**src/rtl/result_unloader.sv**
```systemverilog
// result_unloader: drains the 18-bit result memory (mat3) after the MAC loop.
// Every entry is read once through the synchronous mat3 read port, captured
// into a hold register and streamed as three DATA_WIDTH-bit bytes, low byte
// first, on a valid/ready interface.
module result_unloader #(
   parameter int DATA_WIDTH = 8,
   parameter int RES_WIDTH  = 18,
   parameter int ROWS       = 8,
   parameter int COLS       = 8,
   parameter int ADDR_WIDTH = 16
) (
   input  logic                  clk,
   input  logic                  rst,
   input  logic                  start,
   output logic                  busy,
   output logic                  done,
   output logic                  m3EN,
   output logic                  m3rEN,
   output logic [ADDR_WIDTH-1:0] addr3,
   input  logic [RES_WIDTH-1:0]  result_in,
   output logic [DATA_WIDTH-1:0] data_out,
   output logic                  out_valid,
   input  logic                  out_ready,
   output logic [1:0]            shift_cnt
);

   // Index of the final entry; reaching it routes the last transfer to DONE.
   localparam logic [ADDR_WIDTH-1:0] LAST_ELEM = ADDR_WIDTH'(ROWS * COLS - 1);
   // Width of the top partial byte (2 bits for the default 8/18 sizing).
   localparam int TOP_WIDTH = RES_WIDTH - 2 * DATA_WIDTH;

   typedef enum logic [2:0] {
      IDLE = 3'd0,
      READ = 3'd1,
      CAPT = 3'd2,
      SEND = 3'd3,
      DONE = 3'd4
   } state_t;

   state_t                  state;
   state_t                  state_next;
   logic [ADDR_WIDTH-1:0]   elem_idx;
   logic [1:0]              byte_idx;
   logic [RES_WIDTH-1:0]    hold;
   logic                    xfer;
   logic                    last_byte;
   logic                    last_elem;

   assign xfer      = (state == SEND) && out_ready;
   assign last_byte = (byte_idx == 2'd2);
   assign last_elem = (elem_idx == LAST_ELEM);

   // State register.
   always_ff @(posedge clk or negedge rst) begin
      if (!rst) begin
         state <= IDLE;
      end else begin
         state <= state_next;
      end
   end

   // Next-state logic; a pending byte keeps the FSM in SEND until accepted.
   always_comb begin
      state_next = state;
      case (state)
         IDLE: if (start) state_next = READ;
         READ: state_next = CAPT;
         CAPT: state_next = SEND;
         SEND: begin
            if (xfer && last_byte) begin
               state_next = last_elem ? DONE : READ;
            end
         end
         DONE: state_next = IDLE;
         default: state_next = IDLE;
      endcase
   end

   // Element/byte counters and the hold register that keeps the word stable
   // for all three byte transfers.
   always_ff @(posedge clk or negedge rst) begin
      if (!rst) begin
         elem_idx <= '0;
         byte_idx <= '0;
         hold     <= '0;
      end else begin
         case (state)
            IDLE: begin
               if (start) begin
                  elem_idx <= '0;
                  byte_idx <= '0;
               end
            end
            CAPT: hold <= result_in;
            SEND: begin
               if (xfer) begin
                  if (!last_byte) begin
                     byte_idx <= byte_idx + 2'd1;
                  end else begin
                     byte_idx <= '0;
                     // The final element never advances: the counter stays in range.
                     if (!last_elem) elem_idx <= elem_idx + 1'b1;
                  end
               end
            end
            default: ;
         endcase
      end
   end

   // Output decode: RAM controls only in READ, byte lane select only in SEND.
   always_comb begin
      busy      = (state != IDLE);
      done      = (state == DONE);
      m3EN      = (state == READ);
      m3rEN     = (state == READ);
      out_valid = (state == SEND);
      addr3     = elem_idx;
      shift_cnt = byte_idx;
      data_out  = '0;
      if (state == SEND) begin
         case (byte_idx)
            2'd0:    data_out = hold[DATA_WIDTH-1:0];
            2'd1:    data_out = hold[2*DATA_WIDTH-1:DATA_WIDTH];
            default: data_out = {{(DATA_WIDTH-TOP_WIDTH){1'b0}},
                                 hold[RES_WIDTH-1:2*DATA_WIDTH]};
         endcase
      end
   end

endmodule

```
**config.mk**
```make
export PLATFORM = ihp-sg13g2
export DESIGN_NAME = result_unloader
export DESIGN_NICKNAME = d
export VERILOG_FILES = /design/src/rtl/result_unloader.sv
export SDC_FILE = /design/constraint.sdc
export NUM_CORES = 1
export LEC_CHECK = 0
export BUFFER_PORTS_ARGS = -buffer_cell sg13g2_buf_4
export CORE_ASPECT_RATIO = 2
export CORE_MARGIN = 20
export CORE_UTILIZATION = 40
export CTS_BUF_LIST = sg13g2_buf_16
export DETAILED_ROUTE_END_ITERATION = 12
export PLACE_DENSITY = 0.6
export SETUP_SLACK_MARGIN = 0.2
export SYNTH_ARGS = -nofsm -noshare
export SYNTH_HDL_FRONTEND = slang
export SYNTH_SLANG_ARGS = --single-unit
```
**constraint.sdc**
```tcl
create_clock -name clk -period 1.89 [get_ports clk]
set_input_delay 0 -clock clk [delete_from_list [all_inputs] [get_ports clk]]
set_output_delay 0 -clock clk [all_outputs]
set_load 0.02 [all_outputs]
```
Word-level counts from Yosys, hierarchy flattened
Index checks and enable logic that the tools add are counted.
{ "classes": {"add_sub_neg": 2, "n_mul": 0, "div_mod_pow": 0, "magnitude_cmp": 0, "eq_ne": 12, "shift": 0, "mux": 15, "bitwise": 0, "n_reduce_logical": 9} }
{ "ops": {"columns": ["cell", "n"], "rows": [
  ["2-to-1 mux 16 bit", 4],
  ["one-hot mux 16 bit (2 select lines)", 1],
  ["adder 16 x 1 -> 16 bit (second input constant)", 1],
  ["equality test 16 x 6 -> 1 bit (second input constant)", 1],
  ["one-hot mux 8 bit (2 select lines)", 1],
  ["one-hot mux 3 bit (4 select lines)", 1],
  ["2-to-1 mux 3 bit", 3],
  ["2-to-1 mux 8 bit", 1],
  ["equality test 3 x 2 -> 1 bit (second input constant)", 2],
  ["2-to-1 mux 2 bit", 3],
  ["!= test 2 x 1 -> 1 bit (second input constant)", 3],
  ["AND reduction 5 bit", 1],
  ["!= test 2 bit (second input constant)", 2],
  ["one-hot mux 2 bit (2 select lines)", 1],
  ["equality test 3 x 1 -> 1 bit (second input constant)", 1],
  ["equality test 3 bit (second input constant)", 1],
  ["logical NOT 3 bit", 1],
  ["AND reduction 3 bit", 1],
  ["nonzero test 3 bit", 1],
  ["adder 2 x 1 -> 2 bit (second input constant)", 1],
  ["equality test 2 x 1 -> 1 bit (second input constant)", 1],
  ["equality test 2 bit (second input constant)", 1],
  ["logical AND 1 bit", 2],
  ["logical NOT 2 bit", 1],
  ["other kinds (2)", 2]
]} }
{ "word_totals": {"reg_bits": 39, "latch_bits": 0, "mem_bits_rw": 0, "mem_bits_ro": 0, "in_bits": 22, "output_inout_bits": 31, "word_cells": 42, "mem_count": 0} }

Depth between registers and ports, before layout
Gate-level depths: netlist of run 1.
{ "logic_depth": {"word_depth": 5, "ltp_mapped": 7, "ltp_nobuf": 5} }

Least setup slack after synthesis of run 1
OpenSTA, ideal clock, no wires.
{ "synth_timing": {"path_kind": "flip-flop to flip-flop", "start": "reg elem_idx[0] (netlist: addr3[0])", "end": "reg elem_idx[14] (netlist: addr3[14])", "setup_time_ps": 119, "arrival_time_ps": 1137, "required_ps": 1771, "slack_ps": 634, "path_stages_with_launch": 6, "path_buffers": 0, "period_less_slack_ps": 1256, "path_cell_list": "dfrbpq_1 nand4_1 nor4_2 nand3_1 a21o_1 a21o_1"} }
{ "synth_via": {"elab_chain_cells": 5, "word_cells_on_any_way": 8, "classes_between": "add/sub (1); eq/ne (2); mux (4); reduce/logical (1)"} }
{ "synth_lines": {"columns": ["element", "line", "rtl"], "rows": [
  ["start: declaration", "42", "logic [ADDR_WIDTH-1:0] elem_idx;"],
  ["start signal: assignment", "102", "if (!last_elem) elem_idx <= elem_idx + 1'b1;"],
  ["adder 16 x 1 -> 16 bit", "102", null],
  ["2-to-1 mux 16 bit", "102", null],
  ["2-to-1 mux 16 bit", "97", "if (!last_byte) begin"],
  ["2-to-1 mux 16 bit", "96", "if (xfer) begin"],
  ["one-hot mux 16 bit (2 select lines)", "87", "case (state)"]
]} }
Parallel ways exist; a longest one is shown, timed or not. The select of a mux whose other input is x is not followed.
A chain may end at the register's enable or synchronous reset.

Final worst setup path of run 1
{ "layout_timing": {"start": "reg elem_idx[2] (netlist: addr3[2])", "end": "reg elem_idx[14] (netlist: addr3[14])"} }
The elaborated chain is that of the path after synthesis.

==> results.md, run 1 <==
- Via count: 1698
- Hold Crit Class: in -> async
- Multi-input logic area: 1660 um^2
- Most frequent cells in the layout: 52 x buf_4, 39 x dfrbpq_1, 23 x nor2_1
- CTS tree: done
- Post-synthesis compound-gate area fraction: 8.88%
- Share of Yosys cell area claimed by the top area cell type: 52.0%
- Final setup viols: 0
- Tapcells: 0
- Routed vias/inst: 6.11
- Fin crit period: 1370 ps
- Mapped Area: 3680 um^2
- CTS Root Cell: buf_16
- Final hold vios: 0
- Core region area: 8890 um^2
- Seq. cell area: 1910 um^2
- Slew @ Worst Pin: 339 ps
- Pin count of the biggest net entering global routing: 9
- Gr ovfl total: 0
- Post_cts resized: 0
- Xor/xnor share of the synthesized area: 2.76%
- Routability cong.: 0.530
- Crit share post-route: 72.7%
- Worst-skew pair later-pin latency: 160 ps
- CP Launch Type: register
- H-tree depth: 3
- Pre-Repair DR Iteration Count: 4
- Largest cells by area after synthesis: dfrbpq_1 52%, mux2_1 10%, nor2_1 4.5%
- Most common cell after layout, fill and taps aside: buf_4
- Net Sw Frac: 24.3%
- Setup tns final: 0 ps
- CTS Buf Count: 9
- Worst-path clk slew: 20 ps
- Pins over their fanout limit: 0
- Total power: 3.60 mW
- Leakage: 284 nW
- Final WL: 7780 um
- Fraction of layout cells with a size suffix above 1: 23.7%
- Synth Net Count: 229
- Die X: 108 um
- Final core occ: 55.2%
- Synth Instances: 207
- Die Height: 176 um
- DR DRC count: 0
- Die area: 18900 um^2
- Pint: 2.73 mW
- Register share of total power: 45.4%
- FILL cells: 496
- WS Path Type: reg -> reg
- Sink Count: 39
- N_diodes: 0
- Net Sw Power: 0.878 mW
- Max-Cap Viols: 0
- Register area share after synthesis: 52.0%
- Vias in the first global route: 1651
- I/O pin cnt: 53
- F_max: 0.728 GHz
- Initial DRC count: 65
- Slew Viols, Final: 0
- Nets: 301
- Worst-case clock buffer depth: 2
- Synth Warn #: 1
- Syn_area_per_cell: 17.8 um^2
- Relative slew slack: 86.5%
- Power share of the clock group: 26.3%
- Count of cell types in the netlist: 26
- Initial core utilization: 41.4%
- Postcts setup bufs: 0
- Largest family of logic cells by synthesized area: simple AND/OR/NAND/NOR gates
- Peak VDD IR: 6.13 mV
- Port bufs: 52
- Register bit count reported by yosys: 39
- Final HPWL DP: 6260 um
- Ys flop type: dfrbpq_1
- Post-DR wirelength/cell: 28.0 um
- Final Skew: 2.28 ps
- Row count: 35
- Comb power frac: 28.3%
- Final ANT Viol Nets: 0
- Proportion of synthesized area in mux cells: 10.4%
- Critical Path AT: 1420 ps
- Status: complete, no violations
- Worst Path Max Fanout: 6
- Initial antenna violation count: 0
- All-Layer GR Usage: 5.95%
- Worst endpoint required time: 1930 ps
- PD cells: 734 nW/um^2
- RSZ-0062 raised after global routing: no
- Area grow syn2layout: 33.5%
- First-pass GRT wire length: 11600 um
- CP Capture Type: register
- Largest area contributor in the synthesized netlist: dfrbpq_1
- Simple-Gate Fraction of Synth Area: 23.1%
- # hold bufs at CTS: 0
==> cells in the mapped netlist (3+ instances only) <==
cell,count
dfrbpq_1,39
nor2_1,23
mux2_1,21
a21oi_1,12
nor2b_1,12
nand2_1,11
nand4_1,10
o21ai_1,10
inv_1,9
buf_1,8
nand3_1,7
nor3_1,6
xor2_1,6
a21o_1,4
and2_1,4
nand3b_1,4
a22oi_1,3
nand2b_1,3
nor4_2,3
or2_1,3
==> logic make-up after synthesis <==
group / after synthesis
AOI/OAI and AO/OA: 32
xor gates and xnor gates: 7
buffers and inverters: 17
DFF: 39
muxes: 21
and+or+nand+nor: 91
==> power groups by stage <==
| stage | Clock, mW | Sequential, mW | Combinational (mW) |
|---|---|---|---|
| after global routing | 0.996 | 1.67 | 1.11 |
| final | 0.947 | 1.64 | 1.02 |
| after CTS | 0.967 | 1.64 | 1.04 |
| after global placement | 0 | 1.64 | 1.03 |
| after floorplan | 0 | 1.66 | 0.578 |
| after detailed placement | 0 | 1.64 | 1.04 |
==> flip-flops by register name, indices dropped and copies added, names as in the netlist <==
register and count:
addr3 16, hold 18, shift_cnt 2, state 3
==> final cells by class <==
type | count | area share, %
Clock inverter | 1 | 0.111
Timing Repair Buffer | 69 | 17.9
Multi-Input combinational cell | 151 | 33.8
Sequential cell | 39 | 38.9
Inverter | 9 | 0.997
Clock buffer | 9 | 8.31
==> final timing paths <==
check / startpoint / end / slack [ps] / cells after the start
setup / recovery: addr3[2]$_DFFE_PN0P_ / addr3[14]$_DFFE_PN0P_ / 520 / 5
hold / removal: rst / hold[5]$_DFFE_PN0P_ / 30 / 1
setup reg to reg: addr3[2]$_DFFE_PN0P_ / addr3[14]$_DFFE_PN0P_ / 520 / 5
hold reg to reg: hold[2]$_DFFE_PN0P_ / hold[2]$_DFFE_PN0P_ / 310 / 1
max in group asynchronous: rst / hold[17]$_DFFE_PN0P_ / 1370 / 3
min in group clk: result_in[14] / hold[14]$_DFFE_PN0P_ / 30 / 2
==> stage by stage <==
| step | cells | instance area [um^2] | hold WS (ps) | setup slack (ps) |
|---|---|---|---|---|
| after global routing | 278 | 4910 | 15.9 | 417 |
| after CTS | 278 | 4910 | 13.2 | 528 |
| final | 278 | 4910 | 25.9 | 515 |
| after floorplan | 207 | 3680 | 97.0 | 634 |
| after global placement | 268 | 4500 | 188 | 566 |
| after detailed placement | 268 | 4500 | 189 | 530 |
==> routing by layer <==
metal	wire length, um	vias up	share of wire, %	GRT usage, %
Metal1	-	904	-	-
Metal2	4650	768	60	16.4
Metal3	2980	26	38	8.14
Metal4	153	0	2.0	0
Metal5	0	-	0	0
==> critical path, cell delays in order (launching register included) <==
cell and delay [ps]:
dfrbpq_1 230, nand4_1 330, nor4_2 280, nand3_1 160
a21o_1 150, a21o_1 110
Power figures use the tool's default switching activity.
==> run 2, diff against run 1 <==
Settings changed: ABC_AREA from default to 1, PLACE_DENSITY 0.6 to 0.63.
Clock period 1.89 ns to 1.1 ns, I/O delays scaled along.
==> run 2 against run 1 <==
  * The flow now finishes with violations (negative setup slack)
  * Synthesized cell count is 4.3% higher
  * Final area is 19% higher
  * Routed wire length up 13%
  * Combinational power increased to 2.6 times the previous value
  * Flip-flop and latch count unchanged
  * Clock skew is 1.4 ps higher
  * Core utilization is 15 points higher
==> results.md, run 2 <==
- Pin count of the biggest net entering global routing: 9
- WS Path Type: reg -> reg
- I/O pin cnt: 53
- Most frequent cells in the layout: 85 x buf_1, 53 x buf_4, 36 x dfrbpq_1
- Post-synth top cells: 39 x dfrbpq_1, 32 x inv_1, 29 x nor2_1
- FF-to-FF Start: state[0]$_DFFE_PN0P_
- Fin crit period: 1300 ps
- Pins over their fanout limit: 0
- Worst-case clock buffer depth: 2
- Final hold vios: 0
- Worst-path clk slew: 20 ps
- Tapcells: 0
- Worst path max stage delay: 190 ps
- Hold Startpoint: result_in[13]
- Final core occ: 69.9%
- RSZ-0062 raised after global routing: yes
- # hold bufs at CTS: 0
- Slew @ Worst Pin: 241 ps
- Register area share after synthesis: 55.5%
- Count of cell types in the netlist: 19
- Cell Area, Placed: 4740 um^2
- Nets: 411
- Leakage: 209 nW
- Routability cong.: 0.522
- Hold Crit Class: in -> reg
- PD cells: 1210 nW/um^2
- H-tree depth: 3
- Setup tns final: -4150 ps
- F_max: 0.769 GHz
- Most common cell after layout, fill and taps aside: buf_1
- Gr ovfl total: 0
- Largest cells by area after synthesis: dfrbpq_1 55%, mux2_1 6.3%, nor2_1 6.1%
- Worst-skew pair later-pin latency: 160 ps
- PnR worst setup slack: -200 ps
- CTS tree: done
- All-Layer GR Usage: 7.07%
- Register bit count reported by yosys: 39
- Peak VDD IR: 16.2 mV
- DR DRC count: 0
- CP Capture Type: register
- Worst endpoint required time: 1140 ps
- Share of Yosys cell area claimed by the top area cell type: 55.5%
- Routed vias/inst: 5.29
- First-pass GRT wire length: 13200 um
- Critical path startpoint: state[0]$_DFFE_PN0P_
- Fraction of layout cells with a size suffix above 1: 41.0%
- Die Height: 171 um
- Worst Path Max Fanout: 6
- Hold slack: 15.8 ps
- Status: finished, violations left
- CP Launch Type: register
- Critical Path AT: 1340 ps
- Synth Net Count: 238
- Slew Viols, Final: 0
- Final setup viols: 29
- WL Metal3: 3050 um
- Final WL: 8810 um
- CTS Root Cell: buf_16
- CP max-delay cell: dfrbpq_2
- Total power: 7.07 mW
- Row count: 34
- FILL cells: 411
- Largest Register: hold
- Most frequent cell after synthesis: dfrbpq_1
- Initial core utilization: 41.0%
- Failing checks: negative setup slack
- Largest register FFs: 18
- Final Skew: 3.63 ps
- Pre-Repair DR Iteration Count: 4
- Die X: 106 um
- Vias in the first global route: 2007
- Core region area: 8390 um^2
- Relative slew slack: 90.4%
- N_diodes: 0
- Ys flop type: dfrbpq_1
- Port bufs: 52
- Initial antenna violation count: 0
- Wire length on Metal4: 614 um
- Largest area contributor in the synthesized netlist: dfrbpq_1
- Post-DR wirelength/cell: 22.7 um
- Final ANT Viol Nets: 0
- Area grow syn2layout: 70.2%
- Die area: 18100 um^2
- Crit share post-route: 118%
- Via count: 2054
- Sink Count: 39
- Mapped Area: 3440 um^2
- Syn_area_per_cell: 15.9 um^2
- Synth Instances: 216
- CP cell instances: inv_2 > nor3_2 > buf_2 > a21oi_2 > nand2_2 > nor2_2 > nand2_2 > inv_4 > nand3_1 > nor2_2 > nand2_2 > nand2_2 > a21oi_2
- Final HPWL DP: 6370 um
- Final instance area: 5860 um^2
- Synth Warn #: 1
- Metal2 wire length: 5140 um
- Max-Cap Viols: 0
- Initial DRC count: 92
- CTS Buf Count: 9
- CP dominant cell by count: nand2_2
## run 2: cell count changes after synthesis, sizes merged, moves of 7 or more
cell	before	now
nor2b	12	3
nor3	6	16
nand4	10	3
mux2	21	12
inv	9	36
nor2	23	33
nand2	11	30
## run 2: path summary, 6_finish.rpt
| check | endpoint | cells past startpoint | slack (ps) |
|---|---|---|---|
| max | addr3[12]$_DFFE_PN0P_ | 13 | -200 |
| min | hold[13]$_DFFE_PN0P_ | 3 | 20 |
| max reg2reg | addr3[12]$_DFFE_PN0P_ | 13 | -200 |
| min reg2reg | hold[14]$_DFFE_PN0P_ | 2 | 290 |
| max in group asynchronous | hold[4]$_DFFE_PN0P_ | 3 | 670 |
| min in group asynchronous | addr3[0]$_DFFE_PN0P_ | 1 | 60 |
## run 2: what timing repair did
item | 4_1_cts | 5_1_grt
pin swaps | 25 | 19
resized for setup | 48 | 31
hold endpoints to repair | 0 | 0
setup buffers | 22 | 19
setup endpoints to repair | 47 | 49
## run 2: where the power goes
part | switching [mW] | internal [mW] | total (mW)
Combinational | 1.28 | 1.35 | 2.63
Sequential | 0.171 | 2.62 | 2.79
Clock | 0.457 | 1.19 | 1.65
Total | 1.91 | 5.16 | 7.07
## run 2: layer usage
layer / part of all wire [%] / GRT usage [%] / vias to the layer above
Metal1: - / - / 1077
Metal2: 58 / 21.6 / 890
Metal3: 35 / 8.33 / 85
Metal4: 7.0 / 0.165 / 2
Metal5: 0 / 0 / -
## run 2: area by class of cell
type | count | area [um^2] | share of cell area (%)
Clock buffer | 9 | 408 | 6.97
Clock inverter | 1 | 5.44 | 0.0929
Inverter | 36 | 221 | 3.78
Timing Repair Buffer | 165 | 1780 | 30.4
Multi-Input combinational cell | 138 | 1530 | 26.0
Sequential cell | 39 | 1920 | 32.7
## run 2: worst max-delay path, delay by kind of cell, from the launching register on
kind / cells / cell delay, ps
buffers and inverters: 3 / 200
and+or+nand+nor: 8 / 640
DFF: 1 / 190
AOI/OAI and AO/OA: 2 / 140
## run 2: stage by stage
step                worst slack (ps)  cells
floorplan                       -211    216
global placement                -217    337
detailed placement              -226    337
CTS                             -190    369
global route                    -328    388
finish                          -200    388
## run 2: cell families after synthesis
| logic type | after synthesis | share of synthesized area [%] |
|---|---|---|
| and+or+nand+nor | 100 | 24.4 |
| buffers and inverters | 39 | 6.74 |
| DFF | 39 | 55.5 |
| muxes | 12 | 6.32 |
| AOI/OAI and AO/OA | 26 | 7.01 |
==> run 3, diff against run 2 <==
Settings changed: CELL_PAD_IN_SITES_DETAIL_PLACEMENT from default to 1, CELL_PAD_IN_SITES_GLOBAL_PLACEMENT from default to 2, CORE_UTILIZATION 40 to 30, PLACE_DENSITY 0.63 to 0.73.
==> run 3 against run 2 <==
  * The run still ends with negative setup slack unresolved
  * Non-clock buffer count up 19
  * Routed wire length rose by 14%
  * Clock-buffer cell count is the same
  * Final cell count increased by 4.9%
  * Via count rose by 0.83%
  * Flip-flop and latch count did not move
  * Final area increased by 3.2%
  * Hold slack better by 2.4 ps
  * Worst setup slack worse by 86 ps
  * Critical path depth unchanged
  * Fmax shrank 6.2%
==> results.md, run 3 (synthesized netlist as in run 2, its figures left out) <==
- Worst endpoint required time: 1140 ps
- Gr busiest metal: Metal2
- Critical Path AT: 1430 ps
- Die area: 22200 um^2
- Final Skew: 3.39 ps
- Worst hold path endpoint: hold[10]$_DFFE_PN0P_
- CTS Buf Count: 9
- WS Path Type: reg -> reg
- Setup tns final: -5740 ps
- Max-Cap Viols: 0
- CP Launch Type: register
- Via count: 2071
- Initial core utilization: 31.0%
- Routability cong.: 0.514
- Worst-case clock buffer depth: 2
- Hold Startpoint: result_in[10]
- Tapcells: 0
- GR Util Metal4: 0.110%
- Post-DR wirelength/cell: 24.6 um
- Pre-Repair DR Iteration Count: 4
- Final ANT Viol Nets: 0
- F_max: 0.721 GHz
- Hold path depth: 3
- Final setup viols: 29
- Routed vias/inst: 5.09
- Slew @ Worst Pin: 242 ps
- PD cells: 1210 nW/um^2
- Row count: 39
- RR Endpoint: addr3[8]$_DFFE_PN0P_
- Status: finished, violations left
- Relative slew slack: 90.4%
- Slew Viols, Final: 0
- DR DRC count: 0
- Nets: 430
- Peak VDD IR: 17.8 mV
- Worst Reg-to-Reg Cells: 13
- Metal3 Resource Use GR: 8.11%
- Fin crit period: 1390 ps
- Gr ovfl total: 0
- Initial DRC count: 83
- Port bufs: 52
- Total power: 7.30 mW
- Leakage: 323 nW
- I/O pin cnt: 53
- Worst Path Max Fanout: 6
- All-Layer GR Usage: 6.51%
- CTS Root Cell: buf_16
- Die Height: 192 um
- Initial antenna violation count: 0
- Core region area: 11100 um^2
- Final HPWL DP: 7130 um
- PnR worst setup slack: -286 ps
- RSZ-0062 raised after global routing: yes
- Largest register FFs: 18
- Metal2 Use GR: 19.5%
- Final hold vios: 0
- Most common cell after layout, fill and taps aside: buf_1
- CP Capture Type: register
- N_diodes: 0
- Worst-skew pair later-pin latency: 160 ps
- Vias in the first global route: 2231
- CTS tree: done
- Crit share post-route: 126%
- Die X: 116 um
- Pin count of the biggest net entering global routing: 9
- Area grow syn2layout: 75.7%
- Hold Crit Class: in -> reg
- Worst-path clk slew: 20 ps
- Most frequent cells in the layout: 96 x buf_1, 55 x buf_4, 35 x dfrbpq_1
- Failing checks: negative setup slack
- Largest Register: hold
- First-pass GRT wire length: 15400 um
- Setup WS pre-CTS: -265 ps
- Pins over their fanout limit: 0
- Sink Count: 39
- FF-to-FF Start: state[1]$_DFFE_PN0P_
- H-tree depth: 3
- R2R Setup Slk: -290 ps
- Fraction of layout cells with a size suffix above 1: 44.5%
- Final WL: 10000 um
==> run 3: cell count changes in the layout (fill, tap and decap cells not counted), moves of 3 or more <==
cell	delta
inv_1	-3
inv_2	+3
buf_1	+11
nor2_1	-6
nor2_2	+6
buf_2	+6
nor3_2	+3
nor3_1	-3
==> run 3: how the worst max path moves through the flow <==
| stage | startpoint | to | cells past startpoint |
|---|---|---|---|
| final | state[1]$_DFFE_PN0P_ | addr3[8]$_DFFE_PN0P_ | 13 |
| after global routing | state[0]$_DFFE_PN0P_ | addr3[8]$_DFFE_PN0P_ | 13 |
| after CTS | addr3[1]$_DFFE_PN0P_ | addr3[15]$_DFFE_PN0P_ | 10 |
| after detailed placement | state[2]$_DFFE_PN0P_ | addr3[2]$_DFFE_PN0P_ | 11 |
| after global placement | state[2]$_DFFE_PN0P_ | addr3[14]$_DFFE_PN0P_ | 12 |
| after floorplan | state[1]$_DFFE_PN0P_ | addr3[12]$_DFFE_PN0P_ | 13 |
==> run 3: area by class of cell <==
cell class,instances,area [um^2]
fillers,776,5060
multi-input cells,138,1570
flip-flops and latches,39,1920
clock inverters,1,5.44
inverters,36,227
clock buffers,9,408
repair buffers,184,1920
==> run 3: repair_timing <==
| action | CTS | global route |
|---|---|---|
| hold endpoints to repair | 1 | 0 |
| gates resized for setup | 61 | 36 |
| endpoints found under the setup margin | 47 | 48 |
| pin swaps | 31 | 21 |
| setup buffers | 48 | 10 |
| hold buffers | 1 | 0 |
==> run 3: worst max-delay path: stages (launching register included) <==
cell,delay [ps]
dfrbpq_2,190
inv_4,30
nor3_2,180
inv_2,90
nand2_2,50
nand2_2,70
nor2_2,70
nand2_2,120
buf_2,110
nor2_2,80
nand2_2,70
nor2_2,90
o21ai_1,70
nor2b_1,50
==> run 3: layer usage <==
metal,wire (um),up-vias
Metal1,-,1122
Metal2,6290,922
Metal5,0,-
Metal3,3500,27
Metal4,231,0
==> run 3: power by group <==
group	internal (mW)	total, mW	switching (mW)
clock	1.19	1.66	0.469
combinational	1.46	2.84	1.38
sequential	2.63	2.80	0.176
total	5.28	7.30	2.02
==> run 3: stage by stage <==
step	hold slack, ps	instance area (um^2)	utilization [%]	cells
after floorplan	97.0	3460	-	216
after global placement	181	4760	42.9	338
after CTS	0.468	5820	52.4	397
after detailed placement	183	4760	42.9	338
after global routing	7.44	6050	54.5	407
final	18.1	6050	54.5	407
